File: config.mk
export PLATFORM = asap7
export DESIGN_NAME = ring_rx_arbiter_flat
export DESIGN_NICKNAME = d
export VERILOG_FILES = /design/src/rtl/ring_rx_arbiter_if.sv /design/src/rtl/ring_rx_arbiter.sv /design/src/flat_wrapper.sv
export SDC_FILE = /design/constraint.sdc
export NUM_CORES = 1
export LEC_CHECK = 0
export BUFFER_PORTS_ARGS = -buffer_cell BUFx3_ASAP7_75t_R
export CAP_MARGIN = 20
export CORE_UTILIZATION = 68
export CORNER = BC
export CTS_BUF_LIST = BUFx2_ASAP7_75t_R
export DETAILED_ROUTE_END_ITERATION = 8
export GPL_ROUTABILITY_DRIVEN = 0
export PLACE_DENSITY = 0.95
export SETUP_SLACK_MARGIN = 50.0
export SYNTH_ARGS = -nofsm -noshare
export SYNTH_HDL_FRONTEND = slang
export SYNTH_SLANG_ARGS = --single-unit
File: constraint.sdc
# times in ps, capacitances in fF
create_clock -name clk -period 750 [get_ports clk]
set_input_delay 150 -clock clk [delete_from_list [all_inputs] [get_ports clk]]
set_output_delay 150 -clock clk [all_outputs]
set_load 0.5 [all_outputs]
File: src/rtl/ring_rx_arbiter_if.sv
// rtl/ring_rx_arbiter_if.sv - source/output handshake bundle for the ring node receive arbiter
interface ring_rx_arbiter_if #(
  parameter int WIDTH = 32
);
  logic             left_valid;
  logic [WIDTH-1:0] left_data;
  logic             left_ready;
  logic             self_valid;
  logic [WIDTH-1:0] self_data;
  logic             self_ready;
  logic             right_valid;
  logic [WIDTH-1:0] right_data;
  logic             right_ready;
  logic             out_valid;
  logic [WIDTH-1:0] out_data;
  logic [1:0]       out_src;
  logic             out_ready;

  // master: the sources plus the node controller; slave: the arbiter itself
  modport master (
    output left_valid, left_data, self_valid, self_data,
    output right_valid, right_data, out_ready,
    input  left_ready, self_ready, right_ready,
    input  out_valid, out_data, out_src
  );

  modport slave (
    input  left_valid, left_data, self_valid, self_data,
    input  right_valid, right_data, out_ready,
    output left_ready, self_ready, right_ready,
    output out_valid, out_data, out_src
  );
endinterface

File: src/rtl/ring_rx_arbiter.sv
// rtl/ring_rx_arbiter.sv - buffered round-robin arbiter over left/self/right receive FIFOs
// Optional grant statistics counters are enabled by defining RX_ARB_STATS_EN.
module ring_rx_arbiter #(
  parameter int WIDTH = 32,
  parameter int DEPTH = 4
) (
  input  logic                 clk,
  input  logic                 rst_n,
  ring_rx_arbiter_if.slave     rx
`ifdef RX_ARB_STATS_EN
  ,
  output logic [15:0]          grant_cnt_left,
  output logic [15:0]          grant_cnt_self,
  output logic [15:0]          grant_cnt_right
`endif
);

  localparam int             AW       = $clog2(DEPTH);
  localparam logic [AW:0]    CNT_FULL = (AW+1)'(DEPTH);
  localparam int             NSRC     = 3;

  // Source index 0 = left, 1 = self, 2 = right; matches the out_src encoding.
  logic             src_valid [NSRC];
  logic [WIDTH-1:0] src_data  [NSRC];
  logic             src_ready [NSRC];
  logic             push      [NSRC];
  logic             pop       [NSRC];

  logic [WIDTH-1:0] mem_q    [NSRC][DEPTH];
  logic [WIDTH-1:0] mem_d    [NSRC][DEPTH];
  logic [AW-1:0]    wr_ptr_q [NSRC];
  logic [AW-1:0]    wr_ptr_d [NSRC];
  logic [AW-1:0]    rd_ptr_q [NSRC];
  logic [AW-1:0]    rd_ptr_d [NSRC];
  logic [AW:0]      cnt_q    [NSRC];
  logic [AW:0]      cnt_d    [NSRC];

  logic [1:0]       rr_q, rr_d;
  logic             out_valid_q, out_valid_d;
  logic [WIDTH-1:0] out_data_q, out_data_d;
  logic [1:0]       out_src_q, out_src_d;

  logic             load;
  logic             grant_found;
  logic [1:0]       grant_idx;
  logic [2:0]       scan_sum;
  logic [1:0]       scan_idx;

  always_comb begin
    src_valid[0] = rx.left_valid;
    src_valid[1] = rx.self_valid;
    src_valid[2] = rx.right_valid;
    src_data[0]  = rx.left_data;
    src_data[1]  = rx.self_data;
    src_data[2]  = rx.right_data;
    for (int i = 0; i < NSRC; i++) begin
      src_ready[i] = (cnt_q[i] != CNT_FULL);
      push[i]      = src_valid[i] & src_ready[i];
    end
  end

  assign rx.left_ready  = src_ready[0];
  assign rx.self_ready  = src_ready[1];
  assign rx.right_ready = src_ready[2];

  // Scan left->self->right starting at the rr pointer; first non-empty FIFO wins.
  always_comb begin
    grant_found = 1'b0;
    grant_idx   = 2'd0;
    scan_sum    = 3'd0;
    scan_idx    = 2'd0;
    for (int k = 0; k < NSRC; k++) begin
      scan_sum = {1'b0, rr_q} + 3'(k);
      scan_idx = (scan_sum >= 3'd3) ? 2'(scan_sum - 3'd3) : scan_sum[1:0];
      if (!grant_found && (cnt_q[scan_idx] != '0)) begin
        grant_found = 1'b1;
        grant_idx   = scan_idx;
      end
    end
  end

  // The output register only reloads when empty or being drained this cycle.
  assign load = !out_valid_q | rx.out_ready;

  always_comb begin
    out_valid_d = out_valid_q;
    out_data_d  = out_data_q;
    out_src_d   = out_src_q;
    rr_d        = rr_q;
    for (int i = 0; i < NSRC; i++) begin
      pop[i] = load & grant_found & (grant_idx == 2'(i));
    end
    if (load) begin
      if (grant_found) begin
        out_valid_d = 1'b1;
        out_data_d  = mem_q[grant_idx][rd_ptr_q[grant_idx]];
        out_src_d   = grant_idx;
        rr_d        = (grant_idx == 2'd2) ? 2'd0 : grant_idx + 2'd1;
      end else begin
        out_valid_d = 1'b0;
        out_data_d  = '0;
        out_src_d   = 2'd0;
      end
    end
  end

  always_comb begin
    for (int i = 0; i < NSRC; i++) begin
      mem_d[i]    = mem_q[i];
      wr_ptr_d[i] = wr_ptr_q[i] + AW'(push[i]);
      rd_ptr_d[i] = rd_ptr_q[i] + AW'(pop[i]);
      cnt_d[i]    = cnt_q[i] + (AW+1)'(push[i]) - (AW+1)'(pop[i]);
      if (push[i]) begin
        mem_d[i][wr_ptr_q[i]] = src_data[i];
      end
    end
  end

  always_ff @(posedge clk or negedge rst_n) begin
    if (!rst_n) begin
      for (int i = 0; i < NSRC; i++) begin
        for (int j = 0; j < DEPTH; j++) begin
          mem_q[i][j] <= '0;
        end
        wr_ptr_q[i] <= '0;
        rd_ptr_q[i] <= '0;
        cnt_q[i]    <= '0;
      end
      rr_q        <= 2'd0;
      out_valid_q <= 1'b0;
      out_data_q  <= '0;
      out_src_q   <= 2'd0;
    end else begin
      for (int i = 0; i < NSRC; i++) begin
        mem_q[i]    <= mem_d[i];
        wr_ptr_q[i] <= wr_ptr_d[i];
        rd_ptr_q[i] <= rd_ptr_d[i];
        cnt_q[i]    <= cnt_d[i];
      end
      rr_q        <= rr_d;
      out_valid_q <= out_valid_d;
      out_data_q  <= out_data_d;
      out_src_q   <= out_src_d;
    end
  end

  assign rx.out_valid = out_valid_q;
  assign rx.out_data  = out_data_q;
  assign rx.out_src   = out_src_q;

`ifdef RX_ARB_STATS_EN
  logic [15:0] stat_q [NSRC];
  logic [15:0] stat_d [NSRC];

  // A grant is counted when the word actually leaves the output register.
  always_comb begin
    for (int i = 0; i < NSRC; i++) begin
      stat_d[i] = stat_q[i];
      if (out_valid_q && rx.out_ready && (out_src_q == 2'(i)) && (stat_q[i] != 16'hFFFF)) begin
        stat_d[i] = stat_q[i] + 16'd1;
      end
    end
  end

  always_ff @(posedge clk or negedge rst_n) begin
    if (!rst_n) begin
      for (int i = 0; i < NSRC; i++) begin
        stat_q[i] <= '0;
      end
    end else begin
      for (int i = 0; i < NSRC; i++) begin
        stat_q[i] <= stat_d[i];
      end
    end
  end

  assign grant_cnt_left  = stat_q[0];
  assign grant_cnt_self  = stat_q[1];
  assign grant_cnt_right = stat_q[2];
`endif

endmodule
File: src/flat_wrapper.sv
// flat-port wrapper written by rule: the top's interface ports become plain ports
module ring_rx_arbiter_flat 
#(
  parameter int WIDTH = 32,
  parameter int DEPTH = 4
)
  (clk, rst_n, rx_left_valid, rx_left_data, rx_self_valid, rx_self_data, rx_right_valid, rx_right_data, rx_out_ready, rx_left_ready, rx_self_ready, rx_right_ready, rx_out_valid, rx_out_data, rx_out_src);
  ring_rx_arbiter_if #(.WIDTH(WIDTH)) rx_i ();
  input  logic clk;
  input  logic rst_n;
  input wire logic [$bits(rx_i.left_valid)-1:0] rx_left_valid;
  input wire logic [$bits(rx_i.left_data)-1:0] rx_left_data;
  input wire logic [$bits(rx_i.self_valid)-1:0] rx_self_valid;
  input wire logic [$bits(rx_i.self_data)-1:0] rx_self_data;
  input wire logic [$bits(rx_i.right_valid)-1:0] rx_right_valid;
  input wire logic [$bits(rx_i.right_data)-1:0] rx_right_data;
  input wire logic [$bits(rx_i.out_ready)-1:0] rx_out_ready;
  output wire logic [$bits(rx_i.left_ready)-1:0] rx_left_ready;
  output wire logic [$bits(rx_i.self_ready)-1:0] rx_self_ready;
  output wire logic [$bits(rx_i.right_ready)-1:0] rx_right_ready;
  output wire logic [$bits(rx_i.out_valid)-1:0] rx_out_valid;
  output wire logic [$bits(rx_i.out_data)-1:0] rx_out_data;
  output wire logic [$bits(rx_i.out_src)-1:0] rx_out_src;
  assign rx_i.left_valid = rx_left_valid;
  assign rx_i.left_data = rx_left_data;
  assign rx_i.self_valid = rx_self_valid;
  assign rx_i.self_data = rx_self_data;
  assign rx_i.right_valid = rx_right_valid;
  assign rx_i.right_data = rx_right_data;
  assign rx_i.out_ready = rx_out_ready;
  assign rx_left_ready = rx_i.left_ready;
  assign rx_self_ready = rx_i.self_ready;
  assign rx_right_ready = rx_i.right_ready;
  assign rx_out_valid = rx_i.out_valid;
  assign rx_out_data = rx_i.out_data;
  assign rx_out_src = rx_i.out_src;
  ring_rx_arbiter #(.WIDTH(WIDTH), .DEPTH(DEPTH)) u_core (.clk(clk), .rst_n(rst_n), .rx(rx_i));
endmodule
==> out/metrics.yaml, run 1 <==
cts:
  cts.repair.resized: 0
  cts_setup_buffers: 0
  cts_hold_buf: 0
  numCtsBuffers: 76
  cts.clk_slew.worst_paths_ps: 18
  htree_levels: 3
  cts_buffer_depth: 3
  root_buffer: "BUFx2"
  cts_tree: "built"
  cts.sinks: 442
  insertion_delay_ps: 83
hold_path:
  hold_class: "reg -> reg"
final_layout:
  area_growth_pct: 11.2
  fill_cells: 2097
  fin_nets: 2798
  drive_gt1_frac: 0.168
  layoutNonFillerInstCount: 2897
  antenna_cells: 0
drt:
  m2_length_mm: 2.10
  routedWlPerCell_um: 2.67
  via_per_inst: 8.31
  drt-total-wl_mm: 7.73
  m4_length_mm: 1.42
  wl_m3_mm: 3.97
  drt.antenna.violating_nets: 0
  drtIter0Drc: 907
  num_vias: 24100
  drc: 0
  drt_first_pass_iters: 4
logic_synthesis:
  avgSynthCellArea_um2: 0.151
  synth_area_leaders: "DFFASRHQNx1 51%, AO21x1 10%, NOR2x1 10%"
  synth_flop_cell: "DFFASRHQNx1"
  synth_cell_types: 29
  syn_area_um2: 331
  ys_seq_area_frac: 0.507
  synth_seq_cells: 442
  syn_inst: 2193
  synth_warnings: 1
  netlist.area_leader.share: 0.507
  async_reset_ff_frac: 1.00
  synth_top_cell_by_area: "DFFASRHQNx1"
die:
  fp.dieArea_um2: 578
  core_um2: 481
  io-pin-count: 140
  initial_core_util: 0.688
  rows: 81
  die_w_um: 24.1
  dieHeight_um: 24.1
setup_path:
  cp-end-kind: "flop"
  crit_start: "u_core.cnt_q[7]"
  criticalPathCategory: "reg -> reg"
  r2r_end: "u_core.rx.out_data[26]"
  arrival_ps: 545
  cp_data_required_time_ps: 818
  rrSetupSlack_ps: 272
  critPathMaxFanout: 93
  critPathLaunchType: "flop"
  r2r_start: "u_core.cnt_q[7]"
  cp-endpoint: "u_core.rx.out_data[26]"
  reg2reg_depth: 8
pwr:
  seqPwrFrac: 0.334
  ir_worst_vdd_v: 0.00848
  p_switching_mw: 2.29
  power.internal_mw: 3.48
  clkPwrFrac: 0.089
  p_sw_frac: 0.397
  powerDensity_mw_per_mm2: 15700
  leakage_nw: 164
  combinationalPowerShare: 0.577
run:
  drv_cap: 0
placement:
  port_buffers: 139
  place_inst: 2767
  hpwl_mm: 4.42
sta:
  fmax_mhz: 2090
  setup_tns_ps: 0
  fin_crit_ps: 478
  slew_viol_final: 0
  worst_clock_skew_ps: 7.73
  relSlewSlack: 0.0880
  setup_viol: 0
  rsz0062_at_grt: "false"
  post-route-period-util: 0.637
  finalHoldViolCount: 0
  worst_pin_slew_ps: 292
global_routing:
  grt_overflow: 0
  grt_max_degree: 147
  grt_pass1_vias: 21500
  grt_pass1_wl_mm: 11.7
  grt_usage: 0.156
status:
  status: "finished, final reports clean"
[how the worst min path moves through the flow]
stage | start | end | slack, ps | cells after the start
6_report | u_core.mem_q[151] | u_core.mem_q[151] | 51 | 2
3_5_place_dp | u_core.mem_q[151] | u_core.mem_q[151] | 50 | 2
5_1_grt | u_core.mem_q[151] | u_core.mem_q[151] | 53 | 2
3_3_place_gp | u_core.mem_q[151] | u_core.mem_q[151] | 50 | 2
4_1_cts | u_core.mem_q[151] | u_core.mem_q[151] | 51 | 2
2_1_floorplan | u_core.rx.out_src[1] | u_core.rx.out_src[1] | 47 | 2
[cells in the final DEF, fill, tap and decap left out]
| cell | synthesis | routed |
|---|---|---|
| DFFASRHQNx1 | 442 | 442 |
| TIEHIx1 | 1 | 442 |
| NOR2x1 | 387 | 387 |
| AO21x1 | 387 | 387 |
| AO221x1 | 160 | 160 |
| BUFx3 | 22 | 150 |
| INVx1 | 118 | 118 |
| BUFx2 | 162 | 108 |
| NAND2x1 | 105 | 104 |
| AND3x1 | 100 | 89 |
| AOI21x1 | 67 | 67 |
| OA211x2 | 64 | 64 |
| AND2x2 | 41 | 41 |
| OR3x1 | 37 | 37 |
| OAI21x1 | 32 | 32 |
| AND3x2 | 15 | 25 |
| XNOR2x2 | 22 | 22 |
| BUFx16f | 0 | 14 |
| INVx2 | 0 | 10 |
| OA21x2 | 5 | 5 |
| BUFx6f | 4 | 5 |
| OR2x2 | 4 | 4 |
| NAND3x1 | 3 | 3 |
| OR4x1 | 3 | 3 |
| XOR2x2 | 2 | 2 |
| AO33x2 | 2 | 2 |
| OAI22x1 | 2 | 2 |
| OA22x2 | 2 | 2 |
| FAx1 | 2 | 2 |
| AO31x2 | 1 | 1 |
| OA31x2 | 1 | 1 |
| NAND2x2 | 0 | 1 |
| AND3x4 | 0 | 1 |
| INVx4 | 0 | 1 |
| BUFx10 | 0 | 1 |
[synthesized netlist by cell type (32+ instances only)]
master,instances
OAI21x1,32
AOI21x1,67
AO221x1,160
BUFx2,162
NOR2x1,387
DFFASRHQNx1,442
NAND2x1,105
INVx1,118
AND3x1,100
AND2x2,41
OA211x2,64
AO21x1,387
OR3x1,37
[flip-flops by register name (all words and copies together), names as in the netlist]
| name | flops |
|---|---|
| u_core.cnt_q | 9 |
| u_core.mem_q | 384 |
| u_core.rd_ptr_q | 6 |
| u_core.rr_q | 2 |
| u_core.rx.out_data | 32 |
| u_core.rx.out_src | 2 |
| u_core.rx.out_valid | 1 |
| u_core.wr_ptr_q | 6 |
[area by class of cell]
| class | count | area [um^2] | area share |
|---|---|---|---|
| inverters | 118 | 5.16 | 0.0140 |
| tie cells | 442 | 19.3 | 0.0526 |
| clock inverters | 11 | 0.671 | 0.00182 |
| clock buffers | 108 | 7.87 | 0.0214 |
| flip-flops and latches | 442 | 168 | 0.456 |
| well taps | 162 | 4.72 | 0.0128 |
| multi-input cells | 1444 | 144 | 0.391 |
| repair buffers | 170 | 18.5 | 0.0504 |
[cell families (layout without fill, tap and decap cells)]
family | Yosys count | count (layout) | synth area share
other | 1 | 442 | 0.000132
DFF | 442 | 442 | 0.507
xor gates and xnor gates | 24 | 24 | 0.0116
AOI/OAI and AO/OA | 723 | 723 | 0.236
and+or+nand+nor | 695 | 695 | 0.185
buffers and inverters | 306 | 407 | 0.0589
adders and majority gates | 2 | 2 | 0.00123
[routing by layer]
| metal | GRT usage | part of all wire | vias up |
|---|---|---|---|
| M4 | 0.0400 | 0.18 | 271 |
| M3 | 0.333 | 0.51 | 2713 |
| M2 | 0.366 | 0.27 | 13000 |
| M6 | 0 | 0.00091 | 0 |
| M7 | 0 | 0 | - |
| M5 | 0.0312 | 0.030 | 6 |
| M1 | - | - | 8147 |
[worst max-delay path: stages, from the launching register on]
cell and delay [ps]:
DFFASRHQNx1 65, AO31x2 24, OA31x2 89, NAND2x2 65, BUFx6f 52, AO221x1 38
OA211x2 29, OAI21x1 10, AND3x2 20
[per-stage QoR]
stage / instance area [um^2] / utilization / hold slack [ps] / total power, mW / worst slack (ps)
4_1_cts: 364 / 0.758 / 50.6 / 5.65 / 309
2_1_floorplan: 350 / - / 46.7 / 4.74 / 418
6_report: 368 / 0.765 / 51.1 / 5.77 / 272
3_5_place_dp: 356 / 0.740 / 50.3 / 5.16 / 285
3_3_place_gp: 355 / 0.738 / 49.8 / 5.08 / 277
5_1_grt: 368 / 0.765 / 52.8 / 5.91 / 275
[power groups by stage]
| stage | sequential [mW] | combinational [mW] | clock (mW) |
|---|---|---|---|
| after floorplan | 1.89 | 2.85 | 0 |
| after global placement | 1.93 | 3.16 | 0 |
| after detailed placement | 1.94 | 3.22 | 0 |
| after CTS | 1.92 | 3.23 | 0.506 |
| after global routing | 1.94 | 3.42 | 0.539 |
| final | 1.93 | 3.33 | 0.512 |
No activity file was read; power rests on OpenSTA's default activity.
==> run 2, diff against run 1 <==
Settings changed: CORE_UTILIZATION 68 to 63, PLACE_DENSITY 0.95 to 0.92.
Clock period 750 ps to 490 ps, I/O delays scaled along.
==> run 2 against run 1 <==
Fmax increased by 14%; sequential cell count is the same; sequential power rose by 52%; count of clock-buffer cells in the layout grew 1; sequential share of layout area is 0.17 points higher; via count is 0.30% lower; worst setup slack worse by 200 ps.
==> out/metrics.yaml, run 2 (same netlist as run 1, synthesis figures left out) <==
status:
  status: "finished, final reports clean"
setup_path:
  cp-end-kind: "flop"
  crit_start: "u_core.cnt_q[7]"
  cp_data_required_time_ps: 555  # -262 ps
  arrival_ps: 483  # -63 ps
  critPathLaunchType: "flop"
  r2r_end: "u_core.rx.out_data[22]"
  rrSetupSlack_ps: 73  # -200 ps
  criticalPathCategory: "reg -> reg"
  reg2reg_depth: 8  # unchanged
  r2r_start: "u_core.cnt_q[7]"
  critPathMaxFanout: 85  # -8.6%
global_routing:
  grt_max_degree: 112  # -24%
  grt_pass1_wl_mm: 11.9  # +1.9%
  grt_usage: 0.151  # -0.00540
  grt_pass1_vias: 21800  # +1.3%
  grt_overflow: 0  # unchanged
drt:
  drt.antenna.violating_nets: 0  # unchanged
  drtIter0Drc: 873  # -3.7%
  drc: 0  # unchanged
  drt_first_pass_iters: 5  # +1
  routedWlPerCell_um: 2.67  # about the same
  num_vias: 24000  # -0.30%
  via_per_inst: 8.25  # -0.78%
  drt-total-wl_mm: 7.77  # +0.52%
run:
  drv_cap: 0  # unchanged
sta:
  relSlewSlack: 0.0613  # -0.0267
  post-route-period-util: 0.852  # +0.215
  worst_pin_slew_ps: 300  # +8.55 ps
  rsz0062_at_grt: "false"
  fin_crit_ps: 417  # -60.4 ps
  worst_clock_skew_ps: 6.73  # -0.999 ps
  fmax_mhz: 2400  # +14%
  slew_viol_final: 0  # unchanged
  setup_tns_ps: 0  # unchanged
  setup_viol: 0  # unchanged
  setup_slack_ps: 72.6  # -200 ps
  finalHoldViolCount: 0  # unchanged
final_layout:
  final_util: 0.707  # -0.0579
  antenna_cells: 0  # unchanged
  area_growth_pct: 10.8
  drive_gt1_frac: 0.171  # +0.00243
  layout_common_cells: "442 x DFFASRHQNx1, 442 x TIEHIx1, 387 x NOR2x1, 387 x AO21x1, 162 x BUFx3"
  fin_nets: 2805  # +0.25%
  top_register: "u_core.mem_q"
  largest_reg_flops: 384  # unchanged
die:
  io-pin-count: 140  # unchanged
  core_um2: 518  # +7.8%
  fp.dieArea_um2: 620  # +7.3%
  die_w_um: 24.9  # +3.6%
  rows: 84  # +3.7%
  dieHeight_um: 24.9  # +3.6%
  initial_core_util: 0.638  # -0.0497
pwr:
  ir_worst_vdd_v: 0.0137  # +62%
  clkPwrFrac: 0.089  # about the same
  leakage_nw: 161  # -1.5%
  p_sw_frac: 0.400  # +0.00314
  powerDensity_mw_per_mm2: 23800  # +52%
  power.total_mw: 8.71  # +51%
  p_switching_mw: 3.48  # +52%
  seqPwrFrac: 0.338  # +0.004
  combinationalPowerShare: 0.573  # -0.004
  power.internal_mw: 5.23  # +50%
cts:
  root_buffer: "BUFx2"
  insertion_delay_ps: 82  # about the same
  cts.sinks: 442  # unchanged
  cts.clk_slew.worst_paths_ps: 20  # +2 ps
  cts.repair.resized: 0  # unchanged
  cts_setup_buffers: 0  # unchanged
  cts_hold_buf: 0  # unchanged
  cts_buffer_depth: 3  # unchanged
  cts_tree: "built"
  htree_levels: 3  # unchanged
  numCtsBuffers: 74  # -2.6%
placement:
  dp_slack_ps: 98.4  # -187 ps
  hpwl_mm: 4.71  # +6.6%
  port_buffers: 139  # unchanged
hold_path:
  hold_class: "in -> async"
run 2: layout make-up:
cell class                 instances  area, um^2
inverter                         118        5.16
clock buffer                     109        7.95
clock inverter                     9       0.525
fill                            2391         152
multi-input combinational       1444         144
tap                              168        4.90
sequential                       442         168
timing repair buffer             179        17.1
tie                              442        19.3
run 2: worst max-delay path by stage:
stage                                   endpoint  slack, ps
after floorplan                  u_core.cnt_q[5]        187
after global placement           u_core.cnt_q[7]        100
after detailed placement         u_core.cnt_q[8]         98
after CTS                        u_core.cnt_q[8]         95
after global routing             u_core.cnt_q[7]         79
final                     u_core.rx.out_data[22]         73
run 2: power groups by stage:
stage / Combinational [mW] / Clock [mW] / Sequential [mW]
finish: 4.99 / 0.778 / 2.94
global route: 5.14 / 0.820 / 2.97
CTS: 4.89 / 0.772 / 2.93
global placement: 4.80 / 0 / 2.95
detailed placement: 4.88 / 0 / 2.97
floorplan: 4.36 / 0 / 2.90
run 2: per-layer routing:
metal,GRT usage,vias to the layer above,routed length (um)
M1,-,8162,-
M4,0.0406,284,1430
M2,0.342,13000,2080
M6,0,2,5
M5,0.0360,4,278
M3,0.323,2604,3970
M7,0,-,5
run 2: critical path: stages, from the launching register on:
cell,delay (ps)
DFFASRHQNx1,66
NAND3x1,27
NAND2x1,17
AND3x4,38
BUFx6f,55
AO221x1,32
OA211x2,29
OAI21x1,10
AND3x2,20
run 2: stage by stage:
| stage | std cells | area [um^2] | hold WS, ps |
|---|---|---|---|
| floorplan | 2634 | 350 | 46.7 |
| global placement | 2791 | 357 | 50.2 |
| detailed placement | 2791 | 357 | 50.3 |
| CTS | 2909 | 366 | 15.3 |
| global route | 2911 | 366 | 7.95 |
| finish | 2911 | 366 | 14.5 |
==> run 3, diff against run 2 <==
Settings changed: CELL_PAD_IN_SITES_DETAIL_PLACEMENT from default to 0, CELL_PAD_IN_SITES_GLOBAL_PLACEMENT from default to 1, CORE_ASPECT_RATIO from default to 1.75, CORE_UTILIZATION 63 to 52.
==> run 3 against run 2 <==
The flow now finishes with violations (max-slew violations); sequential cell count did not move; global-route usage fell by 2.0 points; clock skew grew 1.1 ps; critical endpoint is now u_core.rx.out_data[21]; fmax grew 2.1%; worst hold slack improved by 11 ps; clock power hardly changed; combinational power barely moved.
==> out/metrics.yaml, run 3 (same netlist as run 1, synthesis figures left out) <==
sta:
  slew_viol_final: 16  # +16
  post-route-period-util: 0.835  # -0.0172
  finalHoldViolCount: 0  # unchanged
  worst_pin_slew_ps: 328  # +28.0 ps
  setup_viol: 0  # unchanged
  fin_crit_ps: 409  # -8.45 ps
  worst_clock_skew_ps: 7.88  # +1.15 ps
  relSlewSlack: -0.0263  # -0.0876
  hold_slack_ps: 25.5  # +11.0 ps
  rsz0062_at_grt: "false"
  fmax_mhz: 2450  # +2.1%
  setup_tns_ps: 0  # unchanged
die:
  initial_core_util: 0.524  # -0.114
  core_um2: 631  # +22%
  dieHeight_um: 35.4  # +42%
  die_w_um: 21.1  # -15%
  io-pin-count: 140  # unchanged
  rows: 123  # +46%
  fp.dieArea_um2: 745  # +20%
drt:
  drt-total-wl_mm: 8.13  # +4.5%
  drc: 0  # unchanged
  routedWlPerCell_um: 2.72  # +1.7%
  via_per_inst: 7.85  # -4.9%
  drtIter0Drc: 728  # -17%
  drt.antenna.violating_nets: 0  # unchanged
  drt_first_pass_iters: 4  # -1
  num_vias: 23500  # -2.2%
cts:
  cts_buffer_depth: 3  # unchanged
  cts.sinks: 442  # unchanged
  insertion_delay_ps: 84  # +2 ps
  root_buffer: "BUFx2"
  cts.repair.resized: 0  # unchanged
  cts_hold_buf: 0  # unchanged
  numCtsBuffers: 71  # -4.1%
  cts_setup_buffers: 0  # unchanged
  cts_tree: "built"
  htree_levels: 3  # unchanged
  cts.clk_slew.worst_paths_ps: 21  # about the same
final_layout:
  fin_nets: 2804  # -0.036%
  top_register: "u_core.mem_q"
  layout_common_cells: "442 x DFFASRHQNx1, 442 x TIEHIx1, 387 x NOR2x1, 387 x AO21x1, 161 x BUFx3"
  drive_gt1_frac: 0.172  # +0.00121
  layoutNonFillerInstCount: 2993  # +2.8%
  fill_cells: 3220  # +35%
  largest_reg_flops: 384  # unchanged
  antenna_cells: 0  # unchanged
  area_growth_pct: 11.6
setup_path:
  max_stage_delay_ps: 66  # about the same
  cp_data_required_time_ps: 557  # +2 ps
  critPathMaxFanout: 52  # -39%
  critPathLaunchType: "flop"
  arrival_ps: 476  # -7 ps
  path_cells: "NAND3x1, NAND2x1, NAND3x1, BUFx6f, OAI22x1, BUFx6f, OA211x2, OAI21x1, AND3x2"
  criticalPathCategory: "reg -> reg"
  cp-end-kind: "flop"
  crit_slowest_cell: "DFFASRHQNx1"
run:
  drv_cap: 0  # unchanged
pwr:
  leakage_nw: 162  # +0.14%
  ir_worst_vdd_v: 0.00909  # -34%
  powerDensity_mw_per_mm2: 23700  # -0.38%
global_routing:
  grt_overflow: 0  # unchanged
  grt_pass1_vias: 21700  # -0.26%
  grt_pass1_wl_mm: 12.2  # +2.5%
  grt_max_degree: 127  # +13%
  grt_usage: 0.131  # -0.0204
status:
  status: "finished with violations"
  violations: "max-slew violations"
placement:
  place_inst: 2872  # +2.9%
  hpwl_mm: 5.13  # +9.0%
  port_buffers: 139  # unchanged
hold_path:
  hold_class: "in -> reg"
[run 3: cell types whose count changed in the layout (fill, tap and decap cells not counted)]
cell     change
BUFx3        -1
INVx3        +1
INVx2        +4
BUFx6f       +4
BUFx2        -5
INVx4        +2
BUFx16f      -1
[run 3: report_power, final]
part | internal (mW) | switching [mW]
logic | 2.58 | 2.44
clock network | 0.287 | 0.494
registers | 2.37 | 0.567
total | 5.24 | 3.50
[run 3: cell type report]
type	instances	area (um^2)	share of cell area
Multi-Input combinational cell	1444	144	0.390
Clock buffer	104	7.58	0.0206
Timing Repair Buffer	181	17.2	0.0467
Sequential cell	442	168	0.454
Tap cell	246	7.17	0.0194
Tie cell	442	19.3	0.0524
Inverter	118	5.16	0.0140
Clock inverter	16	1.01	0.00273
[run 3: metrics by stage]
stage	area [um^2]	power, mW	util	worst slack, ps
after floorplan	350	7.26	-	187
after global placement	360	7.83	0.570	103
after detailed placement	360	7.90	0.570	95.5
after CTS	369	8.67	0.584	95.2
after global routing	369	8.98	0.584	73.4
final	369	8.74	0.584	81.1
[run 3: worst paths after layout]
path / endpoint / slack [ps] / start / cells past startpoint
max: u_core.rx.out_data[21] / 81 / u_core.cnt_q[7] / 9
min: u_core.mem_q[96] / 26 / rx_right_data[0] / 2
max reg2reg: u_core.rx.out_data[21] / 81 / u_core.cnt_q[7] / 9
min reg2reg: u_core.rx.out_src[1] / 49 / u_core.rx.out_src[1] / 2
max in group asynchronous: u_core.mem_q[318] / 353 / rst_n / 3
min in group asynchronous: u_core.mem_q[302] / 30 / rst_n / 2
[run 3: metal layers]
layer  part of all wire  track usage  wire length (um)
M7                    0            0                 0
M6                    0            0                 0
M5                0.029       0.0296               232
M4                 0.12       0.0291              1010
M3                 0.55        0.297              4440
M2                 0.30        0.278              2440
[run 3: critical path: cells and delay by family (launching register included)]
kind | cells | cell delay, ps
AND/OR/NAND/NOR | 4 | 123
AO/OA/AOI/OAI | 3 | 102
buffers and inverters | 2 | 75
flip-flops | 1 | 66
